`config.mk`:
```
export PLATFORM = ihp-sg13g2
export DESIGN_NAME = uart_tx_feeder
export DESIGN_NICKNAME = d
export VERILOG_FILES = /design/src/rtl/uart_pkg.sv /design/src/rtl/uart_sync_fifo.sv /design/src/rtl/uart_tx_feeder.sv
export SDC_FILE = /design/constraint.sdc
export NUM_CORES = 1
export LEC_CHECK = 0
export BUFFER_PORTS_ARGS = -buffer_cell sg13g2_buf_2
export CORE_ASPECT_RATIO = 2
export CORE_MARGIN = 17
export CORE_UTILIZATION = 52
export DETAILED_ROUTE_END_ITERATION = 10
export GPL_ROUTABILITY_DRIVEN = 0
export PLACE_DENSITY = 0.75
export SLEW_MARGIN = 30
export SYNTH_ARGS = -nofsm -noshare
export SYNTH_HDL_FRONTEND = slang
export SYNTH_SLANG_ARGS = --single-unit
```
`constraint.sdc`:
```
create_clock -name CLK -period 1.5 [get_ports CLK]
set_clock_uncertainty 0.1 [all_clocks]
set_input_delay 0.15 -clock CLK [delete_from_list [all_inputs] [get_ports CLK]]
set_output_delay 0.15 -clock CLK [all_outputs]
set_load 0.01 [all_outputs]
```
`src/rtl/uart_pkg.sv`:
```
// ---------------------------------------------------------------------------
// uart_pkg
// Shared definitions for the UART transmit front end.
//   - feeder_state_e : encoding of the feeder FSM states
//   - DEFAULT_DATA_WIDTH : default byte width, matched to the TX serializer
//   - count_width()  : width of an occupancy counter able to hold 0..depth
// ---------------------------------------------------------------------------
package uart_pkg;

    typedef enum logic [1:0] {
        IDLE      = 2'b00,
        WAIT_ACK  = 2'b01,
        WAIT_DONE = 2'b10
    } feeder_state_e;

    localparam int DEFAULT_DATA_WIDTH = 8;

    // An occupancy count must represent the full value "depth", which needs
    // one bit more than a pointer into a power-of-two buffer.
    function automatic int count_width(input int depth);
        return $clog2(depth) + 1;
    endfunction

endpackage

```
`src/rtl/uart_sync_fifo.sv`:
```
// ---------------------------------------------------------------------------
// uart_sync_fifo
// Circular byte buffer with a separate occupancy counter.
//
// Ports
//   CLK         in   clock, rising edge
//   RST         in   asynchronous active-low reset (pointers/count/flags)
//   push_i      in   enqueue request; accepted only when not full
//   push_data_i in   data to enqueue
//   pop_i       in   dequeue request; honoured only when not empty
//   pop_data_o  out  entry at the read pointer (combinational read)
//   full_o      out  count == DEPTH
//   empty_o     out  count == 0
//   count_o     out  occupancy 0..DEPTH
//   overflow_o  out  registered one-cycle pulse for a push rejected as full
// ---------------------------------------------------------------------------
module uart_sync_fifo
    import uart_pkg::*;
#(
    parameter int DATA_WIDTH = DEFAULT_DATA_WIDTH,
    parameter int DEPTH      = 8
) (
    input  logic                          CLK,
    input  logic                          RST,
    input  logic                          push_i,
    input  logic [DATA_WIDTH-1:0]         push_data_i,
    input  logic                          pop_i,
    output logic [DATA_WIDTH-1:0]         pop_data_o,
    output logic                          full_o,
    output logic                          empty_o,
    output logic [count_width(DEPTH)-1:0] count_o,
    output logic                          overflow_o
);

    localparam int PTR_W = $clog2(DEPTH);
    localparam int CNT_W = count_width(DEPTH);

    // Storage is not reset; only the bookkeeping around it is.
    logic [DATA_WIDTH-1:0] mem [DEPTH];

    logic [PTR_W-1:0] wr_ptr_q, wr_ptr_d;
    logic [PTR_W-1:0] rd_ptr_q, rd_ptr_d;
    logic [CNT_W-1:0] count_q, count_d;
    logic             overflow_q, overflow_d;

    logic push_ok;
    logic pop_ok;

    assign full_o  = (count_q == CNT_W'(DEPTH));
    assign empty_o = (count_q == '0);

    // Fullness is judged on the current count, so a push into a full buffer
    // is refused even if a pop frees a slot on the same edge.
    assign push_ok = push_i && !full_o;
    assign pop_ok  = pop_i && !empty_o;

    always_comb begin
        wr_ptr_d   = wr_ptr_q;
        rd_ptr_d   = rd_ptr_q;
        count_d    = count_q;
        overflow_d = push_i && full_o;

        // Pointers are exactly log2(DEPTH) wide and wrap on overflow.
        if (push_ok) begin
            wr_ptr_d = wr_ptr_q + PTR_W'(1);
        end
        if (pop_ok) begin
            rd_ptr_d = rd_ptr_q + PTR_W'(1);
        end

        case ({push_ok, pop_ok})
            2'b10:   count_d = count_q + CNT_W'(1);
            2'b01:   count_d = count_q - CNT_W'(1);
            default: count_d = count_q;
        endcase
    end

    always_ff @(posedge CLK or negedge RST) begin
        if (!RST) begin
            wr_ptr_q   <= '0;
            rd_ptr_q   <= '0;
            count_q    <= '0;
            overflow_q <= 1'b0;
        end else begin
            wr_ptr_q   <= wr_ptr_d;
            rd_ptr_q   <= rd_ptr_d;
            count_q    <= count_d;
            overflow_q <= overflow_d;
        end
    end

    always_ff @(posedge CLK) begin
        if (push_ok) begin
            mem[wr_ptr_q] <= push_data_i;
        end
    end

    // Read is combinational; the consumer registers the value when it pops,
    // which keeps launch latency at a single edge after the pop decision.
    assign pop_data_o = mem[rd_ptr_q];
    assign count_o    = count_q;
    assign overflow_o = overflow_q;

endmodule

```
`src/rtl/uart_tx_feeder.sv`:
```
// ---------------------------------------------------------------------------
// uart_tx_feeder
// Buffers bytes from the system side and hands them one at a time to the
// UART TX framer. Each byte is held on P_DATA for the whole frame; the next
// byte is launched only once the TX core drops Busy. If the core does not
// raise Busy in response to a launch, the Data_Valid pulse is re-issued.
//
// Ports
//   CLK         in   clock, rising edge
//   RST         in   asynchronous active-low reset
//   WR_DATA     in   byte to enqueue
//   WR_VALID    in   enqueue request
//   WR_READY    out  buffer not full
//   Busy        in   TX core busy (Starting through Ending)
//   P_DATA      out  byte being transmitted (registered)
//   Data_Valid  out  one-cycle launch pulse to the TX FSM (registered)
//   FIFO_COUNT  out  buffer occupancy
//   OVERFLOW    out  one-cycle pulse for a write refused while full
//   RETRY_ERR   out  sticky flag, set on the first re-issued launch
// ---------------------------------------------------------------------------
module uart_tx_feeder
    import uart_pkg::*;
#(
    parameter int DATA_WIDTH  = DEFAULT_DATA_WIDTH,
    parameter int DEPTH       = 8,
    parameter int ACK_TIMEOUT = 4
) (
    input  logic                          CLK,
    input  logic                          RST,
    input  logic [DATA_WIDTH-1:0]         WR_DATA,
    input  logic                          WR_VALID,
    output logic                          WR_READY,
    input  logic                          Busy,
    output logic [DATA_WIDTH-1:0]         P_DATA,
    output logic                          Data_Valid,
    output logic [count_width(DEPTH)-1:0] FIFO_COUNT,
    output logic                          OVERFLOW,
    output logic                          RETRY_ERR
);

    localparam int TMO_W = $clog2(ACK_TIMEOUT + 1);

    feeder_state_e state_q, state_d;

    logic [DATA_WIDTH-1:0] p_data_q, p_data_d;
    logic                  dv_q, dv_d;
    logic                  retry_q, retry_d;
    logic [TMO_W-1:0]      tmo_q, tmo_d;

    logic                  fifo_pop;
    logic [DATA_WIDTH-1:0] fifo_data;
    logic                  fifo_full;
    logic                  fifo_empty;

    uart_sync_fifo #(
        .DATA_WIDTH (DATA_WIDTH),
        .DEPTH      (DEPTH)
    ) u_fifo (
        .CLK         (CLK),
        .RST         (RST),
        .push_i      (WR_VALID),
        .push_data_i (WR_DATA),
        .pop_i       (fifo_pop),
        .pop_data_o  (fifo_data),
        .full_o      (fifo_full),
        .empty_o     (fifo_empty),
        .count_o     (FIFO_COUNT),
        .overflow_o  (OVERFLOW)
    );

    assign WR_READY = !fifo_full;

    always_comb begin
        state_d  = state_q;
        p_data_d = p_data_q;
        dv_d     = 1'b0;
        retry_d  = retry_q;
        tmo_d    = tmo_q;
        fifo_pop = 1'b0;

        case (state_q)
            IDLE: begin
                // Busy high here means the TX core is owned by someone else;
                // hold off until it is free.
                if (!fifo_empty && !Busy) begin
                    fifo_pop = 1'b1;
                    p_data_d = fifo_data;
                    dv_d     = 1'b1;
                    tmo_d    = '0;
                    state_d  = WAIT_ACK;
                end
            end

            WAIT_ACK: begin
                if (Busy) begin
                    tmo_d   = '0;
                    state_d = WAIT_DONE;
                end else if (tmo_q == TMO_W'(ACK_TIMEOUT)) begin
                    // No acknowledge: re-launch the same byte without popping.
                    // The counter restart guarantees Data_Valid never repeats
                    // on consecutive cycles.
                    dv_d    = 1'b1;
                    tmo_d   = '0;
                    retry_d = 1'b1;
                end else begin
                    tmo_d = tmo_q + TMO_W'(1);
                end
            end

            WAIT_DONE: begin
                if (!Busy) begin
                    state_d = IDLE;
                end
            end

            default: begin
                state_d = IDLE;
            end
        endcase
    end

    // Asynchronous reset also clears Data_Valid immediately, so a reset in the
    // middle of a launch cannot leave a pulse on the TX core input.
    always_ff @(posedge CLK or negedge RST) begin
        if (!RST) begin
            state_q  <= IDLE;
            p_data_q <= '0;
            dv_q     <= 1'b0;
            retry_q  <= 1'b0;
            tmo_q    <= '0;
        end else begin
            state_q  <= state_d;
            p_data_q <= p_data_d;
            dv_q     <= dv_d;
            retry_q  <= retry_d;
            tmo_q    <= tmo_d;
        end
    end

    assign P_DATA     = p_data_q;
    assign Data_Valid = dv_q;
    assign RETRY_ERR  = retry_q;

endmodule
```
-- Word-level counts from Yosys, hierarchy flattened
Memory sizes are Yosys's and may differ from the RTL's. A register that Yosys moved wholly into a read port is not among the register bits.
Index checks and enable logic that the tools add are counted.
- register bits after elaboration: 18
- bits in latches: 0
- RAM bits: 64
- ROM bits: 0
- bits of input ports: 12
- output and inout bits: 16
- memories: 1
- add/sub/neg operators: 5
- multiply operators: 0
- div/mod/pow operators: 0
- $lt $le $gt $ge: 0
- equality and inequality tests: 9
- shift-type cells: 0
- multiplexer cells: 16
- bitwise logic cells: 1
- reduce and logical (&&, ||, !) cells: 16
- memories (memory ; words ; width ; read ports ; clocked after Yosys merged registers in ; wr ports ; RTL line ; RTL):
    u_fifo.mem ; 8 ; 8 ; 1 ; 1 ; 1 ; uart_sync_fifo.sv:39 ; logic [DATA_WIDTH-1:0] mem [DEPTH];
- operators with widths (operator ; count):
    adder 3 x 1 -> 3 bit, second input constant ; 3
    two-way mux 3 bit ; 3
    case mux 4 bit (2 select lines) ; 1
    two-way mux 1 bit ; 6
    two-way mux 2 bit ; 3
    != test 2 bit, second input constant ; 3
    case mux 2 bit (3 select lines) ; 1
    case mux 3 bit (2 select lines) ; 1
    AND reduction 3 bit ; 2
    adder 4 x 1 -> 4 bit, second input constant ; 1
    == test 2 x 1 -> 1 bit, second input constant ; 2
    == test 2 bit, second input constant ; 2
    == test 4 bit, second input constant ; 1
    logical AND 1 bit ; 4
    logical NOT 1 bit ; 4
    logical NOT 4 bit ; 1
    AND reduction 2 bit ; 2
    nonzero test 2 bit ; 2
    subtractor 4 x 1 -> 4 bit, second input constant ; 1
    == test 3 bit, second input constant ; 1
    logical NOT 2 bit ; 1
    case mux 1 bit (2 select lines) ; 1
    NOT 1 bit ; 1

-- Depth between registers and ports, before layout
Gate-level depths: netlist (run 1).
- word-level depth: 8
- mapped depth: 7
- gate-level depth less buffers: 4

-- Modules after synthesis
A second synthesis (run 1) with hierarchy kept.
- cells, all modules: 291
- area, all modules: 7551.5 µm²
- modules (own cells, without submodules) (module ; times used ; cells an instance ; area each (µm²) ; seq. area each (µm²)):
    uart_sync_fifo ; 1 ; 235 ; 6361.2 ; 3674.2
    uart_tx_feeder ; 1 ; 56 ; 1190.2 ; 734.8

-- Worst setup path before layout (run 1)
OpenSTA, ideal clock, no wires.
- path kind: register -> register
- start point: reg u_fifo.count_q[1], in the netlist u_fifo.count_o[1]
- end point: mem u_fifo.mem[0][0] in the netlist's numbering
- setup time: 122 ps
- arrival time: 918 ps
- required time: 1278 ps
- path slack: 361 ps
- cell stages (with the launch flop): 8
- path buffers: 3
- cells stage by stage: dfrbpq_1 -> buf_8 -> nor3_2 -> a21oi_2 -> buf_8 -> nand4_1 -> buf_4 -> mux2_1
- word-level cells in the longest chain between the ends: 5
- RTL lines (element ; RTL line ; RTL):
    start, declared ; uart_sync_fifo.sv:43 ; logic [CNT_W-1:0] count_q, count_d;
    start signal, assigned ; uart_sync_fifo.sv:87 ; count_q <= count_d;
    == test 4 bit ; uart_sync_fifo.sv:49 ; assign full_o = (count_q == CNT_W'(DEPTH));
    logical NOT 1 bit ; uart_sync_fifo.sv:54 ; assign push_ok = push_i && !full_o;
    logical AND 1 bit ; uart_sync_fifo.sv:54 ;
    two-way mux 1 bit ; uart_sync_fifo.sv:93 ; if (push_ok) begin
    two-way mux 1 bit (implied by the code) ; uart_sync_fifo.sv:94 ; mem[wr_ptr_q] <= push_data_i;
    end, declared ; uart_sync_fifo.sv:39 ;
Every way passes these cells.

-- Final worst setup path (run 1)
- start point: reg u_fifo.count_q[1], in the netlist u_fifo.count_o[1]
- end point: mem u_fifo.mem[7][3] in the netlist's numbering
Same word-level chain as after synthesis.

==> reports/metrics.cfg, run 1 <==
[die]
die-area_sq_um=24400
taps=0
die_x_um=119.3
start_util_pct=53.53
core_area_sq_um=14130
io_pins=28
die_height_um=204.6
placementRows=44

[sta]
relSlewSlack_pct=89.66
drv_fanout=1
min_period_ps=1399
period_share_pct=93.27
fmax_mhz=714.8
grt_setup_unrepaired=no
worstMarginPinSlew_ps=259.2
drv_slew=0
finalSetupViolations=0
finalHoldViolations=0
setup_ws_ps=101.0

[worst_setup_path]
start_kind=flip-flop
cp_slowest_stage_delay_ps=230
cp-end-kind=flip-flop
worstPathArrival_ps=1470
cp_slowest_cell=buf_1
worstPathCellList=nor3_2 > a21oi_2 > buf_1 > nand4_1 > buf_1 > mux2_1
cp.required_ps=1570
path_common_cell=buf_1
crit_fanout=7
worstSetupPathType=reg -> reg

[yosys]
synthMuxAreaShare_pct=23.65
synth.largest_area_cell=dfrbpq_1
synth_comb_area_leader=multiplexers
netlist_instances=305
synth_area_leaders=dfrbpq_1 (58%), mux2_1 (16%), mux4_1 (8.1%)
synth_area_sq_um=7564
ys_seq_area_share_pct=58.29
synth-compound-area-share_pct=4.126
synthXorXnorAreaFrac_pct=1.727
yosys.cell_types.count=31
ys_seq_elements=90
yosys_warnings=1
synth_top_area_share_pct=58.29
avgSynthCellArea_sq_um=24.80
synthSimpleGateAreaFrac_pct=8.131

[finish]
nFillCells=648
final_nets=450
final_core_util_pct=65.68
stdcell_area_sq_um=9281
final_cell_mix=dfrbpq_1 (90), mux2_1 (65), tiehi (64)
antenna_cells=0
drive_above_1_share_pct=13.80
mostFrequentLayoutCell=dfrbpq_1
layout.cells.non_filler=442
area_delta_synth_final_pct=22.69

[power_and_ir_drop]
fin_total_pwr_mw=10.29
vdd_drop_max_mv=7.366
leakage_nw=373.8
power_density_nw_per_um2=1108

[place]
hpwl_mm=8.575
dpl_worst_slack_ps=-71.10
port_buffers=27
placed_area_sq_um=8250
dpl.cell_count=403

[cts]
clockBufferDepth=2
numClockSinks=90
clkTransAtPathRegs_ps=30
cts_made_buffers=17
cts-root-buf=buf_8
cts_max_level=4
clk_latency_ps=300
cts_tree=done

[drt]
vias=2652
wire_per_inst_um=26.29
wl_metal4_um=123
drtAntennaViolNets=0
vias_per_cell=6.000
wl_mm=11.62
dr.pass1.iters=4
drt_iter0_markers=109
wl_metal2_mm=7.154
dr_wl_metal3_mm=4.341
route.detailed.drc=0

[global_route]
grt_max_degree=17
track_usage_pct=6.970
grt_pass1_wl_mm=18.65
antenna_found_initial=0
grt_overflow=0
grt_pass1_vias=2826

[run_status]
failed_checks=max-fanout violations
status=finished with violations

[hold_path]
hold_path.class=in -> reg

[run]
cap_violations=0

-- what timing repair did --
action | CTS | global route
gates resized for setup | 0 | 1
endpoints found under the setup margin | 33 | 20
hold endpoints to repair | 33 | 0
hold buffers | 10 | 0
setup buffers | 4 | 2
pin swaps | 5 | 2
-- worst paths after layout --
| check | startpoint | end | slack [ps] | cells after the start |
|---|---|---|---|---|
| min | WR_DATA[4] | u_fifo.mem[2][4] | 20 | 2 |
| min in group asynchronous | RST | u_fifo.overflow_o | 360 | 2 |
| min reg2reg | RETRY_ERR | RETRY_ERR | 180 | 1 |
| max in group asynchronous | RST | P_DATA[3] | 640 | 3 |
| max reg2reg | u_fifo.count_o[1] | u_fifo.mem[7][3] | 100 | 6 |
| max | u_fifo.count_o[1] | u_fifo.mem[7][3] | 100 | 6 |
-- routing by layer --
layer,up-vias,part of all wire [%],GRT usage (%)
Metal5,-,0,0
Metal3,28,37,9.392
Metal2,1217,62,19.56
Metal4,0,1.1,0
Metal1,1407,-,-
-- per-stage QoR --
stage	TNS [ps]	hold slack, ps
after floorplan	0	136.5
after global routing	0	4.506
after CTS	0	5.601
after global placement	-684.8	174.1
final	0	18.97
after detailed placement	-907.2	177.2
-- worst max-delay path: cells and delay by family (launching register included) --
kind / cells / cell delay, ps
buffers and inverters: 2 / 430
and+or+nand+nor: 2 / 220
DFF: 1 / 190
muxes: 1 / 190
AOI/OAI and AO/OA: 1 / 140
-- layout make-up --
class / count / area (sq um) / area share (%)
Multi-Input combinational cell: 188 / 2850 / 30.71
Clock inverter: 6 / 32.66 / 0.3519
Inverter: 7 / 43.55 / 0.4692
Timing Repair Buffer: 70 / 731.2 / 7.879
Tie cell: 64 / 464.5 / 5.005
Sequential cell: 90 / 4409 / 47.51
Clock buffer: 17 / 749.3 / 8.074
-- power by group --
group          switching (mW)  internal [mW]  total (mW)
registers               0.476           4.86        5.34
logic                    1.03           1.60        2.63
clock network           0.716           1.61        2.32
total                    2.22           8.07        10.3
-- flip-flops by register name, indices dropped and copies added, names as in the netlist --
register           cells
u_fifo.count_o         4
tmo_q                  3
Data_Valid             1
u_fifo.mem            64
u_fifo.overflow_o      1
RETRY_ERR              1
state_q                2
u_fifo.rd_ptr_q        3
u_fifo.wr_ptr_q        3
P_DATA                 8
-- cells in the mapped netlist --
master	number
a21o_1	3
a21oi_1	20
a21oi_2	1
a221oi_1	1
and2_1	4
and4_1	1
buf_1	4
buf_2	3
buf_4	9
buf_8	3
dfrbpq_1	90
inv_1	6
inv_4	1
mux2_1	65
mux4_1	16
nand2_1	7
nand2b_1	4
nand3_1	5
nand3b_1	2
nand4_1	8
nor2_1	13
nor2b_1	10
nor3_1	8
nor3_2	1
nor4_1	1
nor4_2	1
o21ai_1	7
or3_1	1
tiehi	1
xnor2_1	7
xor2_1	2
-- cells by family after synthesis --
kind of cell    after synthesis
compound gates               32
xor+xnor                      9
buf+inv                      26
flops                        90
mux                          81
other cells                   1
simple gates                 66
Note: power is estimated with default switching activity, not from simulation.
==> run 2: changes to the inputs <==
--- a/config.mk
+++ b/config.mk
@@ -8,10 +8,11 @@
 export BUFFER_PORTS_ARGS = -buffer_cell sg13g2_buf_2
 export CORE_ASPECT_RATIO = 2
 export CORE_MARGIN = 17
-export CORE_UTILIZATION = 52
+export CORE_UTILIZATION = 59
 export DETAILED_ROUTE_END_ITERATION = 10
 export GPL_ROUTABILITY_DRIVEN = 0
-export PLACE_DENSITY = 0.75
+export HOLD_SLACK_MARGIN = 0.15
+export PLACE_DENSITY = 0.83
 export SLEW_MARGIN = 30
 export SYNTH_ARGS = -nofsm -noshare
 export SYNTH_HDL_FRONTEND = slang
==> reports/metrics.cfg, run 2 (synthesis gave the netlist of run 1 again) <==
[drt]
wl_metal2_mm=7.185
wire_per_inst_um=27.71
vias_per_cell=6.132
drtAntennaViolNets=0
top_layer=Metal5
wl_metal4_um=706
drt_iter0_markers=257
dr_wl_metal3_mm=4.510
dr.pass1.iters=4
wl_mm=12.41
route.detailed.drc=0
vias=2747

[global_route]
grt_pass1_wl_mm=19.77
antenna_found_initial=0
grt_overflow=0
track_usage_pct=8.405
grt_max_degree=17
grt_pass1_vias=2836

[sta]
worstMarginPinSlew_ps=348.6
finalHoldViolations=0
drv_fanout=1
drv_slew=0
period_share_pct=95.20
fmax_mhz=700.3
min_period_ps=1428
finalSetupViolations=0
holdWs_ps=203.2
grt_setup_unrepaired=no
relSlewSlack_pct=86.10
tns_ps=0

[power_and_ir_drop]
leakage_nw=270.1
vdd_drop_max_mv=5.553
power_density_nw_per_um2=1110

[die]
core_area_sq_um=12350
start_util_pct=61.25
die_height_um=194.1
io_pins=28
die-area_sq_um=22140
taps=0
die_x_um=114.1
placementRows=41

[finish]
largest_reg_flops=64
final_nets=456
area_delta_synth_final_pct=22.98
mostFrequentLayoutCell=dfrbpq_1
antenna_cells=0
top_register=u_fifo.mem
drive_above_1_share_pct=13.39
nFillCells=461
final_cell_mix=dfrbpq_1 (90), mux2_1 (65), tiehi (64)

[worst_setup_path]
worstPathArrival_ps=1500
crit_buf_inv=3
start_kind=flip-flop
crit_fanout=8
cp.required_ps=1570
cp_slowest_cell=dfrbpq_1
worstPathCellList=nor3_2 > a21oi_2 > buf_1 > buf_1 > and4_1 > buf_2 > mux2_1
worstSetupPathType=reg -> reg
r2r.worst_path.cells=7
regToRegSetupSlack_ps=70
r2r-end=u_fifo.mem[6][1]
cp_top_family=buffers and inverters
cp-end-kind=flip-flop
timing.rr.start=u_fifo.count_o[1]
path_common_cell=buf_1
cp_slowest_stage_delay_ps=210

[hold_path]
worstHoldEndpoint=P_DATA[4]
min_from=P_DATA[4]
min_path_cells=2
hold_path.class=reg -> reg

[run_status]
failed_checks=max-fanout violations
status=finished with violations

[cts]
cts_made_buffers=17
clk_latency_ps=300
cts_tree=done
clkTransAtPathRegs_ps=30
cts-root-buf=buf_8
numClockSinks=90
cts_max_level=4
clockBufferDepth=2

[place]
port_buffers=27
hpwl_mm=8.701

[run]
cap_violations=0

[run 2: changes by cell type in the layout (fill, tap and decap cells not counted)]
| cell | previous run | this run |
|---|---|---|
| buf_8 | 3 | 2 |
| buf_4 | 6 | 2 |
| dlygate4sd3_1 | 10 | 12 |
| nor2_1 | 12 | 13 |
| buf_2 | 31 | 36 |
| nor2_2 | 1 | 0 |
| buf_1 | 21 | 25 |
[run 2: per-layer routing]
layer,vias up,GRT usage [%]
Metal3,82,10.58
Metal2,1243,24.09
Metal5,-,0
Metal4,3,0.4212
Metal1,1419,-
[run 2: where the power goes]
group,internal [mW],total [mW],switching (mW)
Combinational,1.58,2.68,1.10
Sequential,4.86,5.32,0.457
Clock,1.61,2.32,0.716
Total,8.05,10.3,2.27
[run 2: worst max-delay path by stage]
stage | startpoint | to | slack [ps] | depth (start not counted)
2_1_floorplan | u_fifo.count_o[1] | u_fifo.mem[0][0] | 360 | 7
3_3_place_gp | WR_VALID | u_fifo.mem[5][6] | 10 | 8
3_5_place_dp | u_fifo.count_o[1] | u_fifo.mem[0][5] | -70 | 4
4_1_cts | u_fifo.count_o[1] | u_fifo.mem[1][3] | 20 | 4
5_1_grt | u_fifo.count_o[1] | u_fifo.mem[6][1] | 4 | 7
6_report | u_fifo.count_o[1] | u_fifo.mem[6][1] | 70 | 7
[run 2: timing repair]
action,in CTS,in global routing
hold endpoints to repair,81,0
pin swaps,1,2
hold buffers,12,0
setup buffers,0,3
endpoints found under the setup margin,7,22
resized for setup,1,0
[run 2: area by class of cell]
type / count / area (sq um) / area share [%]
clock inverter: 6 / 32.66 / 0.3511
tie: 64 / 464.5 / 4.993
sequential: 90 / 4409 / 47.40
multi-input combinational: 188 / 2847 / 30.60
timing repair buffer: 76 / 756.6 / 8.133
clock buffer: 17 / 749.3 / 8.055
inverter: 7 / 43.55 / 0.4681
[run 2: stage by stage]
step	worst slack, ps	power [mW]	cell area [sq um]	cells	utilization [%]
5_1_grt	4.293	10.80	9302	448	75.33
4_1_cts	16.43	10.36	9264	445	75.02
3_3_place_gp	14.63	7.851	8285	410	67.09
3_5_place_dp	-67.79	7.956	8285	410	67.09
2_1_floorplan	360.5	7.287	8021	368	-
6_report	72.01	10.32	9302	448	75.33
[run 2: tightest hold or removal path, cell delays in order (launching register included)]
cell and delay, ps:
dfrbpq_1 170, nor2_1 60, a21oi_1 30
==> run 3: changes to the inputs <==
--- a/config.mk
+++ b/config.mk
@@ -13,6 +13,7 @@
 export GPL_ROUTABILITY_DRIVEN = 0
 export HOLD_SLACK_MARGIN = 0.15
 export PLACE_DENSITY = 0.83
+export SETUP_SLACK_MARGIN = 0.1
 export SLEW_MARGIN = 30
 export SYNTH_ARGS = -nofsm -noshare
 export SYNTH_HDL_FRONTEND = slang
==> reports/metrics.cfg, run 3 (synthesis gave the netlist of run 1 again) <==
[cts]
clockBufferDepth=2
clk_latency_ps=300
numClockSinks=90
cts-root-buf=buf_8
cts_made_buffers=17
cts_max_level=4
clkTransAtPathRegs_ps=30
cts_tree=done

[drt]
wire_per_inst_um=27.84
dr.pass1.iters=4
drt_iter0_markers=278
vias_per_cell=6.228
dr_wl_metal3_mm=4.556
drtAntennaViolNets=0
vias=2809
wl_metal2_mm=7.306
route.detailed.drc=0
wl_mm=12.55
wl_metal4_um=690

[finish]
antenna_cells=0
area_delta_synth_final_pct=23.84
nFillCells=450
largest_reg_flops=64
final_nets=459
final_cell_mix=dfrbpq_1 (90), mux2_1 (65), tiehi (64)
top_register=u_fifo.mem
mostFrequentLayoutCell=dfrbpq_1
drive_above_1_share_pct=13.75

[hold_path]
min_from=Busy
min_path_cells=4
worstHoldEndpoint=tmo_q[1]
hold_path.class=in -> reg

[worst_setup_path]
cp_slowest_stage_delay_ps=200
cp.required_ps=1570
cp-end-kind=flip-flop
worstPathArrival_ps=1390
path_common_cell=buf_2
crit_fanout=8
regToRegSetupSlack_ps=180
r2r.worst_path.cells=8
r2r-end=u_fifo.mem[5][0]
timing.rr.start=u_fifo.count_o[1]
worstPathCellList=nor3_2 > a21oi_2 > buf_1 > buf_2 > nand4_1 > buf_2 > buf_2 > mux2_1
worstSetupPathType=reg -> reg
cp_slowest_cell=dfrbpq_1
start_kind=flip-flop

[global_route]
antenna_found_initial=0
grt_overflow=0
track_usage_pct=8.583
grt_pass1_vias=2867
grt_max_degree=17
grt_pass1_wl_mm=20.10

[power_and_ir_drop]
vdd_drop_max_mv=7.164
power_density_nw_per_um2=1107
leakage_nw=269.0
fin_total_pwr_mw=10.37

[die]
start_util_pct=61.25
die-area_sq_um=22140
die_x_um=114.1
taps=0
io_pins=28
die_height_um=194.1
core_area_sq_um=12350
placementRows=41

[place]
hpwl_mm=8.701
dpl_worst_slack_ps=-67.79
port_buffers=27

[sta]
drv_slew=0
period_share_pct=88.11
worstMarginPinSlew_ps=336.8
fmax_mhz=756.7
setup_ws_ps=178.4
relSlewSlack_pct=86.57
finalSetupViolations=0
finalHoldViolations=0
holdWs_ps=179.2
drv_fanout=1
min_period_ps=1322
grt_setup_unrepaired=no

[run_status]
failed_checks=max-fanout violations
status=finished with violations

[run]
cap_violations=0

## run 3: layout make-up
class / instances / area (sq um) / area share, %
flip-flops and latches: 90 / 4409 / 47.07
multi-input cells: 188 / 2850 / 30.43
repair buffers: 79 / 818.3 / 8.735
clock buffers: 17 / 749.3 / 7.999
tie cells: 64 / 464.5 / 4.958
inverters: 7 / 43.55 / 0.4648
clock inverters: 6 / 32.66 / 0.3486
## run 3: metrics by stage
step,util [%],cells,TNS (ps),instance area [sq um]
5_1_grt,75.86,451,0,9368
2_1_floorplan,-,368,0,8021
6_report,75.86,451,0,9368
3_3_place_gp,67.09,410,0,8285
3_5_place_dp,67.09,410,-594.6,8285
4_1_cts,75.77,451,0,9357
## run 3: repair_timing
item | in CTS | in global routing
setup endpoints to repair | 31 | 38
gates resized for setup | 2 | 3
cloned | 0 | 0
endpoints found under the hold margin | 81 | 0
hold buffers | 15 | 0
pin swaps | 3 | 0
setup buffers | 3 | 0
## run 3: worst max-delay path, delay by kind of cell (launching register included)
family,cells,cell delay [ps]
muxes,1,190
buffers and inverters,4,450
and+or+nand+nor,2,170
DFF,1,200
AOI/OAI and AO/OA,1,100
## run 3: worst max path at each step
stage	start	to	slack, ps	cells after the start
floorplan	u_fifo.count_o[1]	u_fifo.mem[0][0]	360	7
global placement	WR_VALID	u_fifo.mem[5][6]	10	8
detailed placement	u_fifo.count_o[1]	u_fifo.mem[0][5]	-70	4
CTS	u_fifo.count_o[1]	u_fifo.mem[5][5]	130	8
global route	u_fifo.count_o[1]	u_fifo.mem[5][0]	100	8
finish	u_fifo.count_o[1]	u_fifo.mem[5][0]	180	8
## run 3: power by group
part | switching [mW] | internal [mW]
sequential | 0.459 | 4.86
clock | 0.716 | 1.61
combinational | 1.11 | 1.62
## run 3: layer usage
layer / track usage (%) / part of all wire (%) / vias up
Metal3: 10.73 / 36 / 89
Metal1: - / - / 1426
Metal4: 0.4212 / 5.5 / 2
Metal2: 24.71 / 58 / 1292
Metal5: 0 / 0 / -
